<file path="src/rtl/hdmi_video_capture.sv">
// HDMI receiver front end: registers the parallel video bus, frames DE pixels into a
// valid/ready stream (SOF/EOL) through a small FWFT FIFO and measures active frame size.
module hdmi_video_capture #(
  parameter int DATA_W     = 24,
  parameter int FIFO_DEPTH = 16,
  parameter int DIM_W      = 12,
  parameter bit VS_POL     = 1'b1
) (
  input  logic              clk_in,
  input  logic              rst_in,
  input  logic [DATA_W-1:0] hdmi_data,
  input  logic              hdmi_hs,
  input  logic              hdmi_vs,
  input  logic              hdmi_de,
  input  logic              enable_in,
  output logic [DATA_W-1:0] pix_data_out,
  output logic              pix_sof_out,
  output logic              pix_eol_out,
  output logic              pix_valid_out,
  input  logic              pix_ready_in,
  output logic [DIM_W-1:0]  frame_width_out,
  output logic [DIM_W-1:0]  frame_height_out,
  output logic              frame_info_valid_out,
  output logic [15:0]       overflow_cnt_out,
  output logic              locked_out
);

  localparam int AW = $clog2(FIFO_DEPTH);
  localparam int FW = DATA_W + 2;
  localparam logic [DIM_W-1:0] DIM_MAX = '1;
  localparam logic [AW:0] CNT_FULL = (AW+1)'(FIFO_DEPTH);

  typedef enum logic [1:0] {IDLE = 2'd0, WAIT_VS = 2'd1, ACTIVE = 2'd2, DROP = 2'd3} state_e;

  function automatic logic [DIM_W-1:0] sat_inc(input logic [DIM_W-1:0] x);
    return (x == DIM_MAX) ? x : x + 1'b1;
  endfunction

  state_e            state_q, state_d;
  logic [DATA_W-1:0] data_s1_q, data_s1_d, data_s2_q, data_s2_d;
  logic              vs_s1_q, vs_s1_d, vs_prev_q, vs_prev_d, de_s1_q, de_s1_d;
  logic              hs_unused_q, hs_unused_d;
  logic              pv_s2_q, pv_s2_d, sof_pend_q, sof_pend_d;
  logic [AW-1:0]     wr_ptr_q, wr_ptr_d, rd_ptr_q, rd_ptr_d;
  logic [AW:0]       cnt_q, cnt_d;
  logic [DIM_W-1:0]  pix_cnt_q, pix_cnt_d, line_w_q, line_w_d, line_cnt_q, line_cnt_d;
  logic [DIM_W-1:0]  width_q, width_d, height_q, height_d;
  logic              info_q, info_d, locked_q, locked_d, ref_vld_q, ref_vld_d;
  logic [15:0]       ovf_q, ovf_d;
  logic [DIM_W-1:0]  pix_cnt_n, line_w_n, line_cnt_n;

  logic [FW-1:0] fifo_mem [FIFO_DEPTH];
  logic [FW-1:0] head, wr_word;
  logic pv_s1, vs_edge, full, rd_en, wr_try, wr_en, ovf_evt;

  assign pv_s1   = de_s1_q & ~vs_s1_q;
  assign vs_edge = vs_s1_q & ~vs_prev_q;
  assign full    = (cnt_q == CNT_FULL);
  assign rd_en   = pix_valid_out & pix_ready_in;
  assign wr_try  = pv_s2_q & (state_q == ACTIVE);
  // A read in the same cycle frees the slot, so a full FIFO still accepts the write.
  assign wr_en   = wr_try & (~full | rd_en);
  assign ovf_evt = wr_try & full & ~rd_en;
  // The held pixel ends its line when the pixel behind it is not qualified.
  assign wr_word = {sof_pend_q, ~pv_s1, data_s2_q};

  assign head                 = fifo_mem[rd_ptr_q];
  assign pix_valid_out        = (cnt_q != '0);
  assign pix_data_out         = pix_valid_out ? head[DATA_W-1:0] : '0;
  assign pix_eol_out          = pix_valid_out & head[DATA_W];
  assign pix_sof_out          = pix_valid_out & head[DATA_W+1];
  assign frame_width_out      = width_q;
  assign frame_height_out     = height_q;
  assign frame_info_valid_out = info_q;
  assign overflow_cnt_out     = ovf_q;
  assign locked_out           = locked_q;

  always_comb begin
    data_s1_d   = hdmi_data;
    vs_s1_d     = VS_POL ? hdmi_vs : ~hdmi_vs;
    de_s1_d     = hdmi_de;
    hs_unused_d = hdmi_hs;
    vs_prev_d   = vs_s1_q;
    data_s2_d   = data_s1_q;
    pv_s2_d     = pv_s1;

    wr_ptr_d = wr_en ? wr_ptr_q + 1'b1 : wr_ptr_q;
    rd_ptr_d = rd_en ? rd_ptr_q + 1'b1 : rd_ptr_q;
    cnt_d    = cnt_q;
    if (wr_en && !rd_en) cnt_d = cnt_q + 1'b1;
    else if (!wr_en && rd_en) cnt_d = cnt_q - 1'b1;

    sof_pend_d = sof_pend_q;
    if (wr_en) sof_pend_d = 1'b0;
    if (vs_edge) sof_pend_d = 1'b1;

    pix_cnt_n  = pix_cnt_q;
    line_w_n   = line_w_q;
    line_cnt_n = line_cnt_q;
    if (wr_try) begin
      if (!pv_s1) begin
        line_w_n   = sat_inc(pix_cnt_q);
        line_cnt_n = sat_inc(line_cnt_q);
        pix_cnt_n  = '0;
      end else begin
        pix_cnt_n = sat_inc(pix_cnt_q);
      end
    end

    state_d = state_q;
    case (state_q)
      IDLE:    if (enable_in) state_d = WAIT_VS;
      WAIT_VS: if (vs_edge) state_d = enable_in ? ACTIVE : IDLE;
      default: begin
        if (vs_edge) state_d = enable_in ? ACTIVE : IDLE;
        else if (ovf_evt) state_d = DROP;
      end
    endcase

    // Measurements live only inside an intact active frame.
    if (state_q == ACTIVE && !vs_edge && !ovf_evt) begin
      pix_cnt_d  = pix_cnt_n;
      line_w_d   = line_w_n;
      line_cnt_d = line_cnt_n;
    end else begin
      pix_cnt_d  = '0;
      line_w_d   = '0;
      line_cnt_d = '0;
    end

    width_d   = width_q;
    height_d  = height_q;
    info_d    = 1'b0;
    locked_d  = locked_q;
    ref_vld_d = ref_vld_q;
    if (vs_edge && state_q == ACTIVE && !ovf_evt && line_cnt_n != '0) begin
      width_d   = line_w_n;
      height_d  = line_cnt_n;
      info_d    = 1'b1;
      locked_d  = ref_vld_q && (line_w_n == width_q) && (line_cnt_n == height_q);
      ref_vld_d = 1'b1;
    end
    if (ovf_evt || state_d == IDLE) begin
      locked_d  = 1'b0;
      ref_vld_d = 1'b0;
    end

    ovf_d = (ovf_evt && ovf_q != 16'hFFFF) ? ovf_q + 1'b1 : ovf_q;
  end

  always_ff @(posedge clk_in) begin
    if (wr_en) fifo_mem[wr_ptr_q] <= wr_word;
  end

  always_ff @(posedge clk_in) begin
    if (rst_in) begin
      state_q     <= IDLE;
      data_s1_q   <= '0;
      data_s2_q   <= '0;
      vs_s1_q     <= 1'b0;
      vs_prev_q   <= 1'b0;
      de_s1_q     <= 1'b0;
      hs_unused_q <= 1'b0;
      pv_s2_q     <= 1'b0;
      sof_pend_q  <= 1'b0;
      wr_ptr_q    <= '0;
      rd_ptr_q    <= '0;
      cnt_q       <= '0;
      pix_cnt_q   <= '0;
      line_w_q    <= '0;
      line_cnt_q  <= '0;
      width_q     <= '0;
      height_q    <= '0;
      info_q      <= 1'b0;
      locked_q    <= 1'b0;
      ref_vld_q   <= 1'b0;
      ovf_q       <= '0;
    end else begin
      state_q     <= state_d;
      data_s1_q   <= data_s1_d;
      data_s2_q   <= data_s2_d;
      vs_s1_q     <= vs_s1_d;
      vs_prev_q   <= vs_prev_d;
      de_s1_q     <= de_s1_d;
      hs_unused_q <= hs_unused_d;
      pv_s2_q     <= pv_s2_d;
      sof_pend_q  <= sof_pend_d;
      wr_ptr_q    <= wr_ptr_d;
      rd_ptr_q    <= rd_ptr_d;
      cnt_q       <= cnt_d;
      pix_cnt_q   <= pix_cnt_d;
      line_w_q    <= line_w_d;
      line_cnt_q  <= line_cnt_d;
      width_q     <= width_d;
      height_q    <= height_d;
      info_q      <= info_d;
      locked_q    <= locked_d;
      ref_vld_q   <= ref_vld_d;
      ovf_q       <= ovf_d;
    end
  end

endmodule

</file>
<file path="config.mk">
export PLATFORM = asap7
export DESIGN_NAME = hdmi_video_capture
export DESIGN_NICKNAME = d
export VERILOG_FILES = /design/src/rtl/hdmi_video_capture.sv
export SDC_FILE = /design/constraint.sdc
export NUM_CORES = 1
export LEC_CHECK = 0
export ABC_CLOCK_PERIOD_IN_PS = 320
export BUFFER_PORTS_ARGS = -buffer_cell BUFx2_ASAP7_75t_R
export CAP_MARGIN = 20
export CORE_MARGIN = 0.5
export CORE_UTILIZATION = 62
export CORNER = BC
export CTS_CLUSTER_DIAMETER = 20
export CTS_CLUSTER_SIZE = 25
export DETAILED_ROUTE_END_ITERATION = 10
export HOLD_SLACK_MARGIN = 2.0
export PLACE_DENSITY = 0.94
export SYNTH_ARGS = -nofsm -noshare
export SYNTH_HDL_FRONTEND = slang
export SYNTH_SLANG_ARGS = --single-unit
export TNS_END_PERCENT = 1
</file>
<file path="constraint.sdc">
# times in ps, capacitances in fF
create_clock -name clk_in -period 320 [get_ports clk_in]
set_input_delay 64 -clock clk_in [delete_from_list [all_inputs] [get_ports clk_in]]
set_output_delay 64 -clock clk_in [all_outputs]
set_load 0.5 [all_outputs]
</file>
==> Word-level counts from Yosys, hierarchy flattened <==
Memory sizes are Yosys's and may differ from the RTL's. A register that Yosys moved wholly into a read port is not among the register bits.
Cells that the tools add are included.
{ "word_totals": {"ff_bits": 147, "ramBits": 416, "in_bits": 31, "output_inout_bits": 69, "wordCells": 98, "memories": 1} }
{ "mem_list": {"columns": ["memory", "depth", "word_bits", "read_ports", "rd_ports_with_merged_regs", "wr", "line_no", "rtl"], "rows": [
  ["fifo_mem", 16, 26, 1, 1, 1, "52", "logic [FW-1:0] fifo_mem [FIFO_DEPTH];"]
]} }
{ "classes": {"n_addsub": 7, "eq_ne": 8, "muxes": 23, "n_bitwise": 16, "n_reduce_logical": 23} }
{ "ops": {"columns": ["operator", "n"], "rows": [
  ["2-to-1 mux 12 bit", 7],
  ["adder 12 x 1 -> 12 bit (second input constant)", 2],
  ["== test 12 bit", 2],
  ["== test 12 bit (second input constant)", 2],
  ["2-to-1 mux 24 bit", 1],
  ["adder 16 x 1 -> 16 bit (second input constant)", 1],
  ["inequality test 16 bit (second input constant)", 1],
  ["nonzero test 12 bit", 1],
  ["logical AND 1 bit", 10],
  ["2-to-1 mux 2 bit", 5],
  ["2-to-1 mux 5 bit", 2],
  ["AND 1 bit", 9],
  ["adder 4 x 1 -> 4 bit (second input constant)", 2],
  ["2-to-1 mux 4 bit", 2],
  ["inverter 1 bit", 6],
  ["adder 5 x 1 -> 5 bit (second input constant)", 1],
  ["== test 5 bit (second input constant)", 1],
  ["2-to-1 mux 1 bit", 5],
  ["nonzero test 5 bit", 1],
  ["subtractor 5 x 1 -> 5 bit (second input constant)", 1],
  ["logical NOT 1 bit", 4],
  ["logical NOT 2 bit", 2],
  ["case mux 2 bit (2 select lines)", 1],
  ["nonzero test 2 bit", 2],
  ["other kinds (5)", 6]
]} }

==> Depth between registers and ports, before layout <==
Gate-level depths: netlist of the first run.
{ "logic_depth": {"depth_word": 10, "mapped_depth": 11, "depth_no_buf": 10} }

==> Worst setup path before layout of the first run <==
OpenSTA, ideal clock, no wires.
{ "synth_path": {"path_kind": "flip-flop to flip-flop", "start": "reg line_cnt_q[0]", "end": "reg locked_q, in the netlist locked_out", "setup_time_ps": 15.0, "arrival_time_ps": 290.0, "path_slack_ps": 15.0, "path_stages_with_launch": 10, "cell_sequence": "DFFHQNx1 -> OR4x2 -> OR3x1 -> OR5x1 -> XOR2x2 -> OR5x1 -> OAI21x1 -> BUFx6f -> AND3x1 -> AO21x2"} }
{ "synth_via": {"elab_chain_len": 6, "word_cells_on_any_way": 9, "classes_between": "add/sub: 1; eq/ne: 2; mux: 3; reduce/logical: 3"} }
{ "synth_lines": {"columns": ["item", "line_no", "rtl"], "rows": [
  ["start, declared", "46", "logic [DIM_W-1:0] pix_cnt_q, pix_cnt_d, line_w_q, line_w_d, line_cnt_q, line_cnt_d;"],
  ["start signal, assigned", "193", "line_cnt_q <= line_cnt_d;"],
  ["adder 12 x 1 -> 12 bit or == test 12 bit (tied branches)", "36", "return (x == DIM_MAX) ? x : x + 1'b1;"],
  ["2-to-1 mux 12 bit", "36", null],
  ["2-to-1 mux 12 bit", "101", "if (!pv_s1) begin"],
  ["2-to-1 mux 12 bit (*)", "100", "if (wr_try) begin"],
  ["== test 12 bit or nonzero test 12 bit (tied branches)", "140, 136", null],
  ["logical AND 1 bit (on tied branches)", "140, 136", null],
  ["end signal, assigned", "197", "locked_q <= locked_d;"],
  ["end, declared", "48", "logic info_q, info_d, locked_q, locked_d, ref_vld_q, ref_vld_d;"]
]} }
Mark *: on every way between the ends. The rest lies on a longest branch, timed or not.
A chain may end at the register's enable or synchronous reset.

==> impl_metrics.env, run 1 <==
export IMPL_synth_area_per_cell_sq_um=0.129
export IMPL_critPathArrivalTime_ps=313
export IMPL_r2r_setup_slack_ps=3
export IMPL_synth_area_leader_cell="DFFHQNx1"
export IMPL_topRoutingLayerUsed="M5"
export IMPL_diodes=0
export IMPL_ys_warnings_count=1
export IMPL_yosysTopAreaCellShare_pct=42.8
export IMPL_hp_class="in2reg"
export IMPL_timing_rr_start="line_cnt_q[1]"
export IMPL_power_share_combinational_pct=30.4
export IMPL_routedWlPerCell_microns=2.51
export IMPL_clk_latency_ps=78
export IMPL_cts_root_buf="BUFx8"
export IMPL_final_setup_tns_ps=-1160
export IMPL_intPower_mw=4.68
export IMPL_wl_m2_microns=2610
export IMPL_io_pins=100
export IMPL_cp_max_fo=56
export IMPL_gp_congestion=0.577
export IMPL_worst_slew_pin_slew_ps=182
export IMPL_hold_ws_ps=8.22
export IMPL_setup_ws_ps=-57.0
export IMPL_grt_use_total_pct=13.9
export IMPL_syn_inst=3000
export IMPL_cts_tree="done"
export IMPL_drc_errors=0
export IMPL_numCtsBuffers=26
export IMPL_path_clk_slew_ps=18
export IMPL_rsz0062_at_grt="true"
export IMPL_post_route_period_util_pct=118
export IMPL_die_h_microns=26.0
export IMPL_syn_nets=3033
export IMPL_clock_skew_ps=11.3
export IMPL_hp_start="hdmi_de"
export IMPL_area_delta_synth_final_pct=5.53
export IMPL_core_area_sq_um=618
export IMPL_p_sw_mw=1.74
export IMPL_synth_area_leaders="DFFHQNx1 (43%), AOI21x1 (8.9%), NAND2x1 (8.7%)"
export IMPL_maxSlewViolCount=0
export IMPL_htreeDepth=1
export IMPL_dieArea_sq_um=674
export IMPL_failed_checks="setup timing"
export IMPL_nets=3053
export IMPL_synth_ff_type="DFFHQNx1"
export IMPL_finalSetupViolations=26
export IMPL_totalWireLength_microns=8050
export IMPL_fin_crit_ps=377
export IMPL_seqPwrFrac_pct=43.8
export IMPL_maxCapViolations=0
export IMPL_min_path_cells=3
export IMPL_final_hold_viol_count=0
export IMPL_num_vias=26800
export IMPL_ir_worst_vdd_uv=6710
export IMPL_slew_headroom_pct=43.1
export IMPL_pwr_share_clk_pct=25.7
export IMPL_m3_length_microns=4140
export IMPL_cp_end_kind="output pin"
export IMPL_ant_nets=0
export IMPL_grt_pass1_wl_microns=12400
export IMPL_hpwl_microns=5090
export IMPL_dp_cells=3130
export IMPL_hold_path_end="de_s1_q"
export IMPL_via_per_inst=8.34
export IMPL_outcome="finished with violations"
export IMPL_power_total_mw=6.43
export IMPL_start_util_pct=62.5
export IMPL_drive_gt1_share_pct=31.6
export IMPL_io_buffers=98
export IMPL_die_width_microns=26.0
export IMPL_fmax_mhz=2650
export IMPL_grt_max_degree=78
export IMPL_cts_sinks=567
export IMPL_utilization_pct=66.0
export IMPL_synth_distinct_cells=32
export IMPL_drtIter0Drc=665
export IMPL_fp_row_count=92
export IMPL_criticalPathCategory="reg2out"
export IMPL_ys_seq_area_share_pct=42.8
export IMPL_ys_seq_elements=567
export IMPL_p_per_area_nw_per_um2=15800
export IMPL_cts_buffer_depth=3
export IMPL_firstDrtPassIters=4
export IMPL_leakage_nw=306
export IMPL_wl_m4_microns=1130
export IMPL_syn_area_sq_um=387
export IMPL_async_flop_share_pct=0
export IMPL_grt_pass1_vias=25000
export IMPL_crit_required_ps=256
export IMPL_fin_cells=3214
export IMPL_start_kind="register"
export IMPL_crit_reg2reg_capture="frame_width_out[3]"
export IMPL_gr_total_overflow=0
export IMPL_switching_share_pct=27.1
export IMPL_r2r_cells=9
==> kinds of logic (layout without fill, tap and decap cells) <==
family          Yosys count  in the layout  synth area share (%)
xor+xnor                 44             44                  1.83
fa+ha+maj                 2              2                 0.106
flops                   567            567                  42.8
buf+inv                 545            575                  8.13
simple gates           1067           1067                  24.5
compound gates          775            775                  22.7
==> placed cells by master (no fill, tap or decap), types with 21 or more instances in the layout <==
| cell | count |
|---|---|
| DFFHQNx1 | 565 |
| NAND2x1 | 383 |
| AOI21x1 | 296 |
| INVx1 | 292 |
| AND3x1 | 252 |
| OA211x2 | 248 |
| AND2x2 | 183 |
| OA21x2 | 175 |
| BUFx2 | 133 |
| OR3x1 | 124 |
| BUFx3 | 69 |
| NOR2x1 | 52 |
| XNOR2x2 | 40 |
| BUFx16f | 28 |
| BUFx6f | 24 |
| AO21x1 | 22 |
| OAI21x1 | 21 |
==> power by group through the flow <==
stage / Clock [mW] / Sequential (mW) / Combinational (mW)
floorplan: 0 / 2.89 / 1.48
global placement: 0 / 2.91 / 1.77
detailed placement: 0 / 2.91 / 1.79
CTS: 1.65 / 2.82 / 1.88
global route: 1.71 / 2.82 / 2.00
finish: 1.65 / 2.82 / 1.96
==> how the worst max path moves through the flow <==
| stage | slack, ps | end | depth (start not counted) | start |
|---|---|---|---|---|
| floorplan | 15 | locked_out | 9 | line_cnt_q[0] |
| CTS | -34 | pix_data_out[17] | 8 | register |
| global route | -54 | pix_data_out[23] | 7 | register |
| finish | -57 | pix_data_out[11] | 7 | register |
| detailed placement | 10 | frame_width_out[3] | 9 | line_cnt_q[1] |
| global placement | 15 | frame_width_out[8] | 9 | line_cnt_q[1] |
==> Yosys cell counts (all sizes together) (40+ instances only) <==
cell type	instances
XNOR2	40
OA211	248
OA21	175
AOI21	296
INV	293
BUF	252
DFFHQN	567
AND2	183
NAND2	385
NOR2	52
AND3	253
OR3	124
==> final cells by class <==
type,count,area (sq um)
flip-flops and latches,567,165
fillers,2539,210
clock buffers,37,8.95
multi-input cells,1888,190
well taps,184,5.37
inverters,293,12.8
clock inverters,1,0.321
repair buffers,244,25.2
==> through the flow <==
stage	setup slack [ps]	area, sq um
finish	-57.0	408
global route	-54.3	408
CTS	-33.7	405
detailed placement	9.65	391
global placement	15.3	391
floorplan	15.0	387
==> per-layer routing <==
layer  track usage [%]  vias up
M5                1.96        0
M7                   0        -
M4                2.25      178
M2                32.6    14400
M3                30.5     2189
M1                   -    10000
M6                   0        0
==> worst max-delay path, stage by stage, from the launching register on <==
cell and delay, ps:
DFFHQNx3 59, BUFx3 21, BUFx12f 15, OA211x2 43, OR3x1 21, AND3x1 14
OA21x2 17, BUFx2 13
==> state kept, by name (all words and copies together), names as in the netlist, named ones only <==
name	count
cnt_q	5
data_s1_q	24
data_s2_q	24
de_s1_q	1
fifo_mem	416
frame_height_out	12
frame_info_valid_out	1
frame_width_out	12
line_cnt_q	12
line_w_q	12
locked_out	1
overflow_cnt_out	16
pix_cnt_q	12
pv_s2_q	1
rd_ptr_q	4
ref_vld_q	1
sof_pend_q	1
state_q	2
vs_prev_d	1
vs_prev_q	1
wr_ptr_q	4
==> what timing repair did <==
item,4_1_cts,5_1_grt
endpoints found under the setup margin,26,33
gates resized for setup,29,28
hold buffers,26,0
setup buffers,1,3
endpoints found under the hold margin,26,0
pin swaps,6,17
gates cloned,9,7
Power figures use the tool's default switching activity.
==> inputs of run 2 (changes only) <==
--- a/config.mk
+++ b/config.mk
@@ -8,7 +8,6 @@
 export ABC_CLOCK_PERIOD_IN_PS = 320
 export BUFFER_PORTS_ARGS = -buffer_cell BUFx2_ASAP7_75t_R
 export CAP_MARGIN = 20
-export CORE_MARGIN = 0.5
 export CORE_UTILIZATION = 62
 export CORNER = BC
 export CTS_CLUSTER_DIAMETER = 20
==> run 2 against run 1 <==
Compared with the run above: the run still ends with setup timing unresolved; core utilization rose by 0.34 points; critical path depth fell by 1; non-clock buffer count rose by 6; cell area rose by 0.52%; setup slack improved by 14 ps; clock skew fell by 0.38 ps; critical path type unchanged; highest routed layer is now M6.
==> impl_metrics.env, run 2 (same netlist as run 1, synthesis figures left out) <==
export IMPL_outcome="finished with violations"
export IMPL_failed_checks="setup timing"
export IMPL_post_route_period_util_pct=113
export IMPL_grt_pass1_wl_microns=12600
export IMPL_io_buffers=98
export IMPL_p_per_area_nw_per_um2=15900
export IMPL_crit_required_ps=256
export IMPL_fin_crit_ps=363
export IMPL_die_h_microns=27.0
export IMPL_r2r_cells=9
export IMPL_crit_reg2reg_capture="frame_width_out[10]"
export IMPL_clock_skew_ps=11.0
export IMPL_power_total_mw=6.50
export IMPL_cp_max_fo=45
export IMPL_rsz0062_at_grt="true"
export IMPL_final_setup_tns_ps=-996
export IMPL_cp_num_buf_inv=3
export IMPL_finalSetupViolations=34
export IMPL_dieArea_sq_um=727
export IMPL_nets=3059
export IMPL_top_register="fifo_mem"
export IMPL_io_pins=100
export IMPL_pwr_share_clk_pct=25.5
export IMPL_maxSlewViolCount=0
export IMPL_slew_headroom_pct=56.7
export IMPL_firstDrtPassIters=6
export IMPL_endpoint="pix_eol_out"
export IMPL_routedWlPerCell_microns=2.55
export IMPL_clk_latency_ps=78
export IMPL_layout_commonest_cell="DFFHQNx1"
export IMPL_timing_rr_start="line_cnt_q[0]"
export IMPL_start_util_pct=62.5
export IMPL_power_share_combinational_pct=31.2
export IMPL_fmax_mhz=2750
export IMPL_numCtsBuffers=26
export IMPL_ir_worst_vdd_uv=6720
export IMPL_p_sw_mw=1.77
export IMPL_switching_share_pct=27.2
export IMPL_cts_sinks=567
export IMPL_cts_tree="done"
export IMPL_final_hold_viol_count=0
export IMPL_utilization_pct=66.3
export IMPL_cts_buffer_depth=3
export IMPL_grt_use_total_pct=13.1
export IMPL_ant_nets=0
export IMPL_cp_end_kind="output pin"
export IMPL_grt_pass1_vias=24900
export IMPL_area_delta_synth_final_pct=6.08
export IMPL_largest_register_ffs=416
export IMPL_worstPathCellList="INVx1 > BUFx6f > OR3x1 > AND3x1 > OA21x2 > BUFx2"
export IMPL_grt_max_degree=105
export IMPL_mostFrequentLayoutCells="DFFHQNx1 (565), NAND2x1 (383), AOI21x1 (296), INVx1 (292), AND3x1 (252)"
export IMPL_die_width_microns=27.0
export IMPL_hp_class="in2reg"
export IMPL_hpwl_microns=5100
export IMPL_post_place_ws_ps=6.20
export IMPL_cp_slowest_cell="DFFHQNx1"
export IMPL_fp_row_count=92
export IMPL_fillers=2525
export IMPL_crit_family="buffers and inverters"
export IMPL_setup_ws_ps=-43.1
export IMPL_gp_congestion=0.578
export IMPL_maxCapViolations=0
export IMPL_drc_errors=0
export IMPL_path_clk_slew_ps=17
export IMPL_diodes=0
export IMPL_r2r_setup_slack_ps=-3
export IMPL_drive_gt1_share_pct=31.7
export IMPL_via_per_inst=8.40
export IMPL_seqPwrFrac_pct=43.4
export IMPL_totalWireLength_microns=8220
export IMPL_num_vias=27000
export IMPL_start_kind="register"
export IMPL_criticalPathCategory="reg2out"
export IMPL_htreeDepth=1
export IMPL_drtIter0Drc=633
export IMPL_intPower_mw=4.73
export IMPL_core_area_sq_um=618
export IMPL_worst_slew_pin_slew_ps=139
export IMPL_critPathMaxStageDelay_ps=41
export IMPL_leakage_nw=310
export IMPL_reg_top3="fifo_mem (416), data_s1_q (24), data_s2_q (24)"
export IMPL_gr_total_overflow=0
export IMPL_worstSetupPathDepth=6
export IMPL_cts_root_buf="BUFx8"
export IMPL_critPathArrivalTime_ps=299
[run 2: cell types whose count changed in the layout (fill, tap and decap cells not counted), sizes merged]
cell,change
BUF,+6
[run 2: metal layers]
metal | vias up | GRT usage, % | wire length, microns
M3 | 2222 | 28.8 | 4230
M1 | 10100 | - | -
M6 | 0 | 0 | 4
M7 | - | 0 | 0
M2 | 14600 | 29.5 | 2660
M4 | 171 | 2.97 | 1170
M5 | 4 | 1.80 | 163
[run 2: worst min path at each step]
stage | startpoint | endpoint | slack (ps) | cells past startpoint
2_1_floorplan | data_s1_q[0] | data_s2_q[0] | 33 | 1
3_3_place_gp | data_s1_q[14] | data_s2_q[14] | 33 | 1
3_5_place_dp | data_s1_q[19] | data_s2_q[19] | 33 | 1
4_1_cts | hdmi_de | de_s1_q | 6 | 3
5_1_grt | hdmi_data[19] | data_s1_q[19] | 5 | 3
6_report | hdmi_de | de_s1_q | 8 | 3
[run 2: power groups by stage]
| stage | Combinational (mW) | Sequential (mW) | Clock (mW) |
|---|---|---|---|
| floorplan | 1.48 | 2.89 | 0 |
| global placement | 1.78 | 2.91 | 0 |
| detailed placement | 1.80 | 2.91 | 0 |
| CTS | 1.99 | 2.82 | 1.64 |
| global route | 2.08 | 2.82 | 1.71 |
| finish | 2.03 | 2.82 | 1.66 |
[run 2: timing repair]
action / in CTS / in global routing
pin swaps: 7 / 24
endpoints found under the setup margin: 26 / 40
gates cloned: 30 / 1
hold buffers: 26 / 0
setup buffers: 7 / 0
hold endpoints to repair: 26 / 0
gates resized for setup: 90 / 11
[run 2: area by class of cell]
cell class / instances / area, sq um / share of cell area [%]
clock buffer: 37 / 8.95 / 2.18
clock inverter: 1 / 0.321 / 0.0782
multi-input combinational: 1888 / 190 / 46.3
sequential: 567 / 165 / 40.3
inverter: 293 / 12.9 / 3.14
timing repair buffer: 250 / 27.3 / 6.65
tap: 184 / 5.37 / 1.31
[run 2: through the flow]
stage	cells	instance area, sq um	hold slack (ps)
after global routing	3220	410	4.80
after detailed placement	3118	390	33.1
after global placement	3118	390	33.0
after CTS	3219	409	6.34
final	3220	410	7.57
after floorplan	3000	387	32.8
[run 2: worst min-delay path, stage by stage]
cell and delay, ps:
BUFx2 11, BUFx2 12, AND2x2 13
==> inputs of run 3 (changes only) <==
--- a/config.mk
+++ b/config.mk
@@ -8,6 +8,7 @@
 export ABC_CLOCK_PERIOD_IN_PS = 320
 export BUFFER_PORTS_ARGS = -buffer_cell BUFx2_ASAP7_75t_R
 export CAP_MARGIN = 20
+export CORE_ASPECT_RATIO = 0.7
 export CORE_UTILIZATION = 62
 export CORNER = BC
 export CTS_CLUSTER_DIAMETER = 20
==> run 3 against run 2 <==
Compared with the run above: the flow still finishes with violations (setup timing); first-iteration DRC count up 24%; combinational power shrank 2%; highest routed layer is now M7; non-clock buffer count rose by 1; wire length rose by 3.0%; hold slack got worse by 1.0 ps; die area up 0.22%; clock-buffer cell count is the same; fmax shrank 1.4%.
==> impl_metrics.env, run 3 (same netlist as run 1, synthesis figures left out) <==
export IMPL_drive_gt1_share_pct=31.9
export IMPL_core_area_sq_um=620
export IMPL_rsz0062_at_grt="true"
export IMPL_cts_buffer_depth=3
export IMPL_slew_headroom_pct=54.9
export IMPL_fmax_mhz=2720
export IMPL_grt_use_total_pct=13.4
export IMPL_gp_congestion=0.595
export IMPL_top_register="fifo_mem"
export IMPL_worst_slew_pin_slew_ps=144
export IMPL_crit_required_ps=256
export IMPL_io_pins=100
export IMPL_start_util_pct=62.4
export IMPL_maxCapViolations=0
export IMPL_gr_total_overflow=0
export IMPL_area_delta_synth_final_pct=5.79
export IMPL_hp_class="in2reg"
export IMPL_final_setup_tns_ps=-1132
export IMPL_p_per_area_nw_per_um2=15800
export IMPL_layout_commonest_cell="DFFHQNx1"
export IMPL_mostFrequentLayoutCells="DFFHQNx1 (565), NAND2x1 (382), AOI21x1 (296), INVx1 (292), AND3x1 (249)"
export IMPL_m3_length_microns=4030
export IMPL_maxSlewViolCount=0
export IMPL_ant_nets=0
export IMPL_wl_m4_microns=1390
export IMPL_firstDrtPassIters=4
export IMPL_outcome="finished with violations"
export IMPL_diodes=0
export IMPL_grt_pass1_vias=24700
export IMPL_io_buffers=98
export IMPL_cts_sinks=567
export IMPL_cts_tree="done"
export IMPL_wl_m2_microns=2860
export IMPL_die_width_microns=31.8
export IMPL_routedWlPerCell_microns=2.62
export IMPL_clk_latency_ps=81
export IMPL_final_hold_viol_count=0
export IMPL_ir_worst_vdd_uv=7570
export IMPL_path_clk_slew_ps=17
export IMPL_hpwl_microns=5510
export IMPL_die_h_microns=22.9
export IMPL_failed_checks="setup timing"
export IMPL_largest_register_ffs=416
export IMPL_fin_crit_ps=368
export IMPL_dieArea_sq_um=729
export IMPL_final_area_sq_um=409
export IMPL_cp_max_fo=41
export IMPL_totalWireLength_microns=8470
export IMPL_htreeDepth=1
export IMPL_r2r_setup_slack_ps=5
export IMPL_critPathArrivalTime_ps=304
export IMPL_num_vias=27200
export IMPL_start_kind="register"
export IMPL_placed_area_sq_um=391
export IMPL_fp_row_count=77
export IMPL_criticalPathCategory="reg2out"
export IMPL_clock_skew_ps=10.8
export IMPL_grt_pass1_wl_microns=12800
export IMPL_topRoutingLayerUsed="M7"
export IMPL_nets=3060
export IMPL_reg_top3="fifo_mem (416), data_s1_q (24), data_s2_q (24)"
export IMPL_drtIter0Drc=784
export IMPL_cts_root_buf="BUFx8"
export IMPL_post_route_period_util_pct=115
export IMPL_leakage_nw=306
export IMPL_via_per_inst=8.42
export IMPL_numCtsBuffers=26
export IMPL_drc_errors=0
export IMPL_finalSetupViolations=26
export IMPL_cp_end_kind="output pin"
export IMPL_grt_max_degree=78
export IMPL_setup_ws_ps=-48.2
## run 3: changes by cell type in the layout (fill, tap and decap cells not counted), moves of 2 or more
cell / change
BUFx3: +14
BUFx16f: -3
AND3x2: +3
AND3x1: -3
BUFx4f: +2
BUFx10: -3
BUFx6f: -4
## run 3: critical path, stage by stage (launching register included)
cell      delay, ps
DFFHQNx3         62
BUFx12f          23
BUFx12f          20
OA211x2          33
OR3x1            21
AND3x1           15
OA21x2           19
BUFx2            13
## run 3: through the flow
stage          hold WS (ps)  worst slack (ps)  instances  utilization (%)  power, mW
2_1_floorplan          32.8              15.0       3000                -       4.36
3_3_place_gp           33.4              14.0       3141             63.1       4.69
3_5_place_dp           33.1              8.95       3141             63.1       4.71
4_1_cts                3.50             -37.2       3222             65.6       6.38
5_1_grt                2.89             -50.2       3231             66.0       6.57
6_report               6.56             -48.2       3231             66.0       6.46
## run 3: final timing paths
| path | endpoint | from | depth (start not counted) |
|---|---|---|---|
| max | pix_data_out[8] | register | 7 |
| min | data_s1_q[17] | hdmi_data[17] | 3 |
| max reg2reg | frame_width_out[9] | line_cnt_q[2] | 9 |
| min reg2reg | data_s2_q[13] | data_s1_q[13] | 1 |
## run 3: per-layer routing
| layer | up-vias | track usage, % |
|---|---|---|
| M1 | 10100 | - |
| M2 | 14400 | 33.0 |
| M3 | 2480 | 26.8 |
| M4 | 207 | 3.87 |
| M5 | 10 | 1.78 |
| M6 | 2 | 0 |
| M7 | - | 0 |
## run 3: repair_timing
action | 4_1_cts | 5_1_grt
gates resized for setup | 62 | 34
setup buffers | 6 | 2
hold endpoints to repair | 26 | 0
pin swaps | 8 | 11
hold buffers | 26 | 0
endpoints found under the setup margin | 26 | 26
cloned | 10 | 7
## run 3: cell type report
cell class                 count  area [sq um]
timing repair buffer         251          25.6
clock inverter                 2         0.700
clock buffer                  37          8.70
fill                        2514           211
tap                          193          5.63
sequential                   567           165
multi-input combinational   1888           190
inverter                     293          12.9
## run 3: report_power, final
| part | switching (mW) | internal (mW) |
|---|---|---|
| registers | 0.0743 | 2.74 |
| logic | 0.814 | 1.17 |
| clock network | 0.894 | 0.761 |
| total | 1.78 | 4.67 |
